[config.mk]
export PLATFORM = ihp-sg13g2
export DESIGN_NAME = load_store_unit
export DESIGN_NICKNAME = d
export VERILOG_FILES = /design/src/rtl/load_store_unit.sv
export SDC_FILE = /design/constraint.sdc
export NUM_CORES = 1
export LEC_CHECK = 0
export BUFFER_PORTS_ARGS = -buffer_cell sg13g2_buf_2
export CAP_MARGIN = 20
export CORE_ASPECT_RATIO = 0.5
export CORE_UTILIZATION = 46
export DETAILED_ROUTE_END_ITERATION = 8
export PLACE_DENSITY_LB_ADDON = 0.08
export SYNTH_ARGS = -nofsm -noshare
export SYNTH_HDL_FRONTEND = slang
export SYNTH_SLANG_ARGS = --single-unit
[constraint.sdc]
create_clock -name clock -period 2.55 [get_ports clock]
set_input_delay 0.51 -clock clock [delete_from_list [all_inputs] [get_ports clock]]
set_output_delay 0.51 -clock clock [all_outputs]
set_load 0.02 [all_outputs]
[src/rtl/load_store_unit.sv]
// Data-side load/store unit between the execute stage and RAM port A.
// Handles byte/halfword/word accesses with lane steering, alignment/range faults and read latency.
module load_store_unit #(
   parameter int MEM_WORDS_LOG2 = 16
) (
   input  logic        clock,
   input  logic        reset,
   input  logic        req,
   input  logic        we,
   input  logic [1:0]  size,
   input  logic        zero_ext,
   input  logic [31:0] addr,
   input  logic [31:0] wdata,
   output logic        ready,
   output logic        done,
   output logic [31:0] rdata,
   output logic [1:0]  fault,
   output logic [29:0] ram_address,
   output logic [31:0] ram_data,
   output logic [3:0]  ram_byteena,
   output logic        ram_wren,
   input  logic [31:0] ram_q
);

   localparam logic [1:0] S_IDLE   = 2'd0;
   localparam logic [1:0] S_ACCESS = 2'd1;
   localparam logic [1:0] S_WAIT   = 2'd2;
   localparam logic [1:0] S_DONE   = 2'd3;

   localparam logic [30:0] WORD_LIMIT = 31'(1) << MEM_WORDS_LOG2;

   logic [1:0]  state;
   logic        we_q;
   logic [1:0]  size_q;
   logic        zero_ext_q;
   logic [1:0]  lane_q;

   logic        misaligned;
   logic        out_of_range;
   logic [3:0]  req_byteena;
   logic [31:0] req_data;
   logic [7:0]  load_byte;
   logic [15:0] load_half;
   logic [31:0] load_value;

   assign ready = (state == S_IDLE) || (state == S_DONE);
   assign done  = (state == S_DONE);

   // Decode the incoming request: fault bits plus lane steering for the RAM.
   always_comb begin
      misaligned   = (size == 2'b11)
                   | ((size == 2'b01) & addr[0])
                   | ((size == 2'b10) & (addr[1:0] != 2'b00));
      out_of_range = {1'b0, addr[31:2]} >= WORD_LIMIT;
      case (size)
         2'b00: begin
            req_byteena = 4'b0001 << addr[1:0];
            req_data    = {4{wdata[7:0]}};
         end
         2'b01: begin
            req_byteena = 4'b0011 << {addr[1], 1'b0};
            req_data    = {2{wdata[15:0]}};
         end
         default: begin
            req_byteena = 4'b1111;
            req_data    = wdata;
         end
      endcase
   end

   // Pick the addressed lane(s) out of the RAM word and extend to 32 bits.
   always_comb begin
      load_byte = ram_q[{lane_q, 3'b000} +: 8];
      load_half = ram_q[{lane_q[1], 4'b0000} +: 16];
      case (size_q)
         2'b00:   load_value = {{24{~zero_ext_q & load_byte[7]}}, load_byte};
         2'b01:   load_value = {{16{~zero_ext_q & load_half[15]}}, load_half};
         default: load_value = ram_q;
      endcase
   end

   // Handshake FSM; ram_wren is only ever high while in ACCESS, and reset clears it at once.
   always_ff @(posedge clock or posedge reset) begin
      if (reset) begin
         state       <= S_IDLE;
         we_q        <= 1'b0;
         size_q      <= 2'b00;
         zero_ext_q  <= 1'b0;
         lane_q      <= 2'b00;
         rdata       <= 32'd0;
         fault       <= 2'b00;
         ram_address <= 30'd0;
         ram_data    <= 32'd0;
         ram_byteena <= 4'b0000;
         ram_wren    <= 1'b0;
      end else begin
         ram_wren <= 1'b0;
         case (state)
            S_IDLE, S_DONE: begin
               rdata <= 32'd0;
               if (req) begin
                  we_q       <= we;
                  size_q     <= size;
                  zero_ext_q <= zero_ext;
                  lane_q     <= addr[1:0];
                  fault      <= {out_of_range, misaligned};
                  if (misaligned || out_of_range) begin
                     state <= S_DONE;
                  end else begin
                     state       <= S_ACCESS;
                     ram_address <= addr[31:2];
                     ram_byteena <= req_byteena;
                     ram_data    <= req_data;
                     ram_wren    <= we;
                  end
               end else begin
                  state <= S_IDLE;
                  fault <= 2'b00;
               end
            end
            S_ACCESS: begin
               state <= S_WAIT;
            end
            S_WAIT: begin
               rdata <= we_q ? 32'd0 : load_value;
               state <= S_DONE;
            end
            default: begin
               state <= S_IDLE;
            end
         endcase
      end
   end

endmodule

==> results.py, run 1 <==
metrics = {
    "outcome": {
        "outcome": "finished with violations",
        "violations": "fanout limit",
    },
    "clock_network": {
        "cts_hold_buffers": 0,
        "clock_path_buffers": 2,
        "ctsHtreeMaxLevel": 4,
        "cts_resized": 0,
        "cts_tree": "built",
        "clock_latency_ns": 0.30,
        "clkTransAtPathRegs_ns": 0.03,
        "numCtsBuffers": 17,
        "cts.sinks": 109,
        "cts-root-buf": "buf_8",
        "postCtsSetupBuffers": 0,
    },
    "synth": {
        "syn_nets": 564,
        "synth_top_area_cell": "dfrbpq_1",
        "netlist_instances": 461,
        "synth_top_area_share_pct": 57.44,
        "muxShareOfSynthArea_pct": 15.46,
        "synth_comb_area_leader": "multiplexers",
        "mappedNetlistArea_sq_um": 9297,
        "yosysSeqAreaShare_pct": 57.44,
        "synth.avg_cell_area_sq_um": 20.17,
        "synth_compound_area_share_pct": 8.737,
        "ys_ff_latch": 109,
        "yosysWarnings": 1,
        "synth_xor_area_share_pct": 0.1561,
        "yosys.area_share.simple_pct": 14.31,
        "synth_cell_type_count": 26,
        "synth_area_leaders": "dfrbpq_1 57%, mux2_1 15%, nand2_1 4.1%",
    },
    "sta": {
        "worstMarginPinSlew_ns": 0.5161,
        "grt_setup_unrepaired": "no",
        "finClkSkew_ns": 0.004260,
        "min_period_ns": 1.710,
        "post-route-period-util_pct": 67.06,
        "finalHoldViolCount": 0,
        "finalSetupViolCount": 0,
        "relSlewSlack_pct": 79.42,
        "drv_fanout": 1,
        "maxSlewViolCount": 0,
        "final.setup.tns_ns": 0,
        "fmax_mhz": 584.8,
    },
    "worst_setup_path": {
        "crit_chain": "buf_2 -> nor4_2 -> nand4_1 -> nor3_2 -> buf_1 -> buf_1 -> mux2_1",
        "crit_buf_inv": 3,
        "start_kind": "input port",
        "slowest_delay_ns": 0.27,
        "path_common_cell": "buf_1",
        "crit_required_ns": 2.73,
        "crit_family": "simple AND/OR/NAND/NOR gates",
        "path_max_fanout": 8,
        "crit_path_end_kind": "flip-flop",
        "slowest_stage": "nand4_1",
        "crit_type": "in2reg",
        "crit_arrival_ns": 1.89,
    },
    "global_route": {
        "grt_start_max_net_pins": 17,
        "antenna_found_initial": 0,
        "grt-ovfl-total": 0,
        "track_usage_pct": 8.925,
        "grt_pass1_wl_mm": 32.17,
        "grt_pass1_vias": 4613,
    },
    "routing": {
        "routedWlPerCell_microns": 30.31,
        "drt_pass1_iterations": 4,
        "viasPerCell": 5.825,
        "final_antenna_net_count": 0,
        "drt_iter0_drc": 158,
        "drc": 0,
        "num_vias": 4153,
        "totalWireLength_mm": 21.61,
    },
    "power": {
        "power.share.clock_pct": 27.5,
        "internal-power_mw": 4.034,
        "power_switching_mw": 1.172,
        "pwr-share-seq_pct": 52.9,
        "power_density_nw_per_um2": 432.1,
        "irDropWorstVdd_mv": 10.14,
        "netSwitchingFraction_pct": 22.52,
        "p_comb_share_pct": 19.6,
        "power_mw": 5.207,
        "power.leakage_nw": 561.8,
    },
    "cells_and_area": {
        "diodes": 0,
        "final_common_cell": "buf_2",
        "syn2layout_area_growth_pct": 29.61,
        "nNetsFinal": 815,
        "layout_common_cells": "205 x buf_2, 109 x dfrbpq_1, 75 x mux2_1",
        "fin_cells": 713,
        "drive_gt1_share_pct": 31.98,
    },
    "floorplanning": {
        "io_pins": 206,
        "initial_core_util_pct": 47.15,
        "fp.dieW_microns": 236.1,
        "die_y_microns": 135.5,
        "core_sq_um": 19720,
        "die_area_sq_um": 31990,
        "taps": 0,
        "row_count": 26,
    },
    "place": {
        "dp.final_hpwl_mm": 17.75,
        "placed_cells": 693,
        "port_buffers": 205,
        "gp_congestion": 0.5657,
    },
    "job": {
        "timing.max_cap.violations": 0,
    },
    "worst_hold_path": {
        "min-delay-path-class": "reg2reg",
    },
}
-- sequential cells by signal (all words and copies together), names as in the netlist --
register / count
fault: 2
lane_q: 2
ram_address: 30
ram_byteena: 4
ram_data: 32
ram_wren: 1
rdata: 32
size_q: 2
state: 2
we_q: 1
zero_ext_q: 1
-- power groups by stage --
stage                     combinational [mW]  sequential (mW)  clock [mW]
after global placement                  1.01             2.77           0
after global routing                    1.12             2.78        1.52
final                                   1.02             2.75        1.43
after detailed placement                1.03             2.78           0
after CTS                               1.03             2.76        1.45
after floorplan                        0.550             2.86           0
-- through the flow --
step	hold slack, ns	cell area (sq um)	utilization (%)	worst slack (ns)
finish	0.2718	12050	61.11	0.8400
global route	0.2890	12050	61.11	0.7213
CTS	0.2749	12050	61.11	0.8191
detailed placement	0.2655	11280	57.22	0.5005
global placement	0.2653	11280	57.22	0.5663
floorplan	0.2905	9299	-	0.8776
-- final timing paths --
check | from | endpoint | slack [ns] | cells past startpoint
max | addr[29] | ram_data[27]$_DFFE_PP0P_ | 0.84 | 7
min | ram_address[26]$_DFFE_PP0P_ | ram_address[26]$_DFFE_PP0P_ | 0.27 | 1
max reg2reg | state[1]$_DFF_PP0_ | ram_data[27]$_DFFE_PP0P_ | 0.91 | 6
min reg2reg | ram_address[26]$_DFFE_PP0P_ | ram_address[26]$_DFFE_PP0P_ | 0.27 | 1
max in group asynchronous | reset | rdata[12]$_DFFE_PP0P_ | 1.40 | 5
min in group asynchronous | reset | ram_address[16]$_DFFE_PP0P_ | 0.49 | 2
-- routing by layer --
layer	GRT usage, %	vias up	wire length [microns]
Metal1	-	2201	-
Metal2	22.49	1893	12020
Metal3	14.14	56	9336
Metal4	0.04238	3	233
Metal5	0	-	17
-- layout make-up --
| type | count | area (sq um) |
|---|---|---|
| Clock buffer | 17 | 749.3 |
| Fill cell | 1021 | 7669 |
| Sequential cell | 109 | 5340 |
| Inverter | 11 | 61.69 |
| Timing Repair Buffer | 264 | 2288 |
| Clock inverter | 3 | 16.33 |
| Multi-Input combinational cell | 309 | 3594 |
-- synth_stat cells, drive strengths merged --
cell type / n
xnor2: 1
nor4: 5
inv: 11
nand2: 52
a221oi: 3
nor2b: 26
buf: 32
mux2: 75
nor3: 5
o21ai: 40
or2: 1
dfrbpq: 109
a22oi: 17
nand2b: 12
nand3: 16
nor2: 8
mux4: 2
nand4: 1
a21o: 1
nand3b: 13
a21oi: 23
and2: 8
-- cell families after synthesis --
group,Yosys count
AOI/OAI and AO/OA,84
xor gates and xnor gates,1
buffers and inverters,43
DFF,109
muxes,77
and+or+nand+nor,147
(Power assumes the default switching activity.)
==> inputs of run 2 (changes only) <==
Settings changed: ABC_AREA from default to 1, CORE_UTILIZATION 46 to 51.
Clock period 2.55 ns to 1.68 ns, I/O delays scaled along.
==> run 2 against run 1 <==
  * The run still ends with fanout limit unresolved
  * Clock power increased by 50%
  * Global-route usage increased by 0.80 points
  * Count of clock-buffer cells in the layout is the same
  * Clock skew up 0.0011 ns
  * Combinational power grew 75%
  * Non-clock buffer count increased by 12
  * Hold slack lost 0.061 ns
==> results.py, run 2 <==
metrics = {
    "sta": {
        "fin_ws_ns": 0.3347,
        "worstMarginPinSlew_ns": 0.5428,
        "post-route-period-util_pct": 80.08,
        "min_period_ns": 1.345,
        "final.setup.tns_ns": 0,
        "finalSetupViolCount": 0,
        "maxSlewViolCount": 0,
        "relSlewSlack_pct": 78.35,
        "drv_fanout": 1,
        "finalHoldViolCount": 0,
        "finClkSkew_ns": 0.005347,
        "grt_setup_unrepaired": "no",
        "fmax_mhz": 743.3,
    },
    "synth": {
        "mappedNetlistArea_sq_um": 9702,
        "synth_ff_type": "dfrbpq_1",
        "yosysWarnings": 1,
        "netlist_instances": 649,
        "synth_cell_type_count": 24,
        "synth_common_cells": "235 x nand2_1, 109 x dfrbpq_1, 93 x o21ai_1",
        "syn_nets": 752,
        "ys_ff_latch": 109,
        "yosysSeqAreaShare_pct": 55.04,
        "yosysMostFrequentCell": "nand2_1",
        "synth_top_area_share_pct": 55.04,
        "synth_top_area_cell": "dfrbpq_1",
        "synth.avg_cell_area_sq_um": 14.95,
        "synth_area_leaders": "dfrbpq_1 55%, nand2_1 18%, o21ai_1 8.7%",
    },
    "cells_and_area": {
        "fill_cells": 934,
        "final_common_cell": "nand2_1",
        "drive_gt1_share_pct": 26.78,
        "reg_top3": "ram_data (32), rdata (32), ram_address (30)",
        "nNetsFinal": 1013,
        "syn2layout_area_growth_pct": 28.56,
        "diodes": 0,
        "layout_common_cells": "235 x nand2_1, 211 x buf_2, 109 x dfrbpq_1",
    },
    "clock_network": {
        "postCtsSetupBuffers": 0,
        "cts_resized": 0,
        "cts-root-buf": "buf_8",
        "cts_hold_buffers": 0,
        "ctsHtreeMaxLevel": 4,
        "clock_path_buffers": 2,
        "clkTransAtPathRegs_ns": 0.03,
        "cts_tree": "built",
        "numCtsBuffers": 17,
        "cts.sinks": 109,
        "clock_latency_ns": 0.30,
    },
    "routing": {
        "metal4_length_microns": 510,
        "drt_iter0_drc": 314,
        "final_antenna_net_count": 0,
        "totalWireLength_mm": 22.33,
        "drt_pass1_iterations": 4,
        "num_vias": 4907,
        "viasPerCell": 5.386,
        "wl_metal3_mm": 9.396,
        "routedWlPerCell_microns": 24.51,
        "drc": 0,
        "top_layer": "Metal4",
        "metal2_length_mm": 12.43,
    },
    "place": {
        "port_buffers": 205,
        "gp_congestion": 0.5520,
        "pre_cts_slack_ns": 0.1268,
        "dp.final_hpwl_mm": 18.44,
    },
    "power": {
        "irDropWorstVdd_mv": 18.76,
        "power.leakage_nw": 450.2,
        "power_density_nw_per_um2": 654.8,
    },
    "worst_hold_path": {
        "hold_depth": 3,
        "min-delay-path-class": "in2reg",
    },
    "worst_setup_path": {
        "r2r-start": "state[0]$_DFF_PP0_",
        "crit_required_ns": 1.85,
        "r2r_cells": 8,
        "r2r_setup_slack_ns": 0.33,
        "crit_type": "reg2reg",
        "crit_arrival_ns": 1.51,
        "crit_path_end_kind": "flip-flop",
        "rr_endpoint": "ram_address[10]$_DFFE_PP0P_",
        "path_max_fanout": 8,
        "crit_end": "ram_address[10]$_DFFE_PP0P_",
        "crit_start": "state[0]$_DFF_PP0_",
        "start_kind": "flip-flop",
    },
    "floorplanning": {
        "taps": 0,
        "core_sq_um": 18370,
        "row_count": 25,
        "die_y_microns": 132.5,
        "die_area_sq_um": 30490,
        "initial_core_util_pct": 52.81,
        "fp.dieW_microns": 230.1,
        "io_pins": 206,
    },
    "outcome": {
        "outcome": "finished with violations",
        "violations": "fanout limit",
    },
    "global_route": {
        "grt_start_max_net_pins": 17,
        "grt-ovfl-total": 0,
        "track_usage_pct": 9.721,
        "grt_pass1_wl_mm": 34.01,
        "antenna_found_initial": 0,
        "grt_pass1_vias": 5093,
    },
    "job": {
        "timing.max_cap.violations": 0,
    },
}
==> run 2: critical path: stages, from the launching register on <==
cell and delay [ns]:
dfrbpq_1 0.23, xnor2_1 0.18, nand2_2 0.15, nor2b_2 0.06, nand2_1 0.07, buf_4 0.12
buf_1 0.14, buf_1 0.16, o21ai_1 0.11
==> run 2: logic make-up (layout without fill, tap and decap cells) <==
family,Yosys count,count (layout),synth area share (%)
AOI/OAI and AO/OA,117,117,11.12
xor gates and xnor gates,1,1,0.1496
DFF,109,109,55.04
and+or+nand+nor,307,307,24.22
muxes,4,4,0.7481
buffers and inverters,111,373,8.716
==> run 2: cell type report <==
class / instances / area (sq um) / area share, %
Multi-Input combinational cell: 429 / 3516 / 28.19
Clock buffer: 17 / 749.3 / 6.008
Clock inverter: 3 / 16.33 / 0.1309
Inverter: 77 / 426.4 / 3.419
Sequential cell: 109 / 5340 / 42.81
Timing Repair Buffer: 276 / 2424 / 19.44
==> run 2: report_power, final <==
group / switching, mW / internal, mW
Clock: 0.721 / 1.43
Sequential: 0.157 / 4.07
Combinational: 1.13 / 0.663
==> run 2: worst min-delay path by stage <==
stage                                 from                          end  slack (ns)
2_1_floorplan             we_q$_DFFE_PP0P_             we_q$_DFFE_PP0P_        0.27
3_3_place_gp   ram_address[29]$_DFFE_PP0P_  ram_address[29]$_DFFE_PP0P_        0.26
3_5_place_dp   ram_address[28]$_DFFE_PP0P_  ram_address[28]$_DFFE_PP0P_        0.27
4_1_cts                            addr[6]   ram_address[4]$_DFFE_PP0P_        0.19
5_1_grt                            addr[7]   ram_address[5]$_DFFE_PP0P_        0.19
6_report                           addr[6]   ram_address[4]$_DFFE_PP0P_        0.21
==> run 2: routing by layer <==
metal   vias up  track usage [%]
Metal5        -                0
Metal1     2642                -
Metal2     2185            24.98
Metal4        0           0.1439
Metal3       80            14.81
==> run 2: per-stage QoR <==
| step | power [mW] | utilization (%) | hold WS (ns) | instances | area [sq um] |
|---|---|---|---|---|---|
| after floorplan | 5.417 | - | 0.2687 | 649 | 9703 |
| after global placement | 6.015 | 63.72 | 0.2643 | 891 | 11710 |
| after detailed placement | 6.051 | 63.72 | 0.2658 | 891 | 11710 |
| after CTS | 8.224 | 67.89 | 0.1911 | 911 | 12470 |
| after global routing | 8.549 | 67.89 | 0.1862 | 911 | 12470 |
| final | 8.166 | 67.89 | 0.2110 | 911 | 12470 |
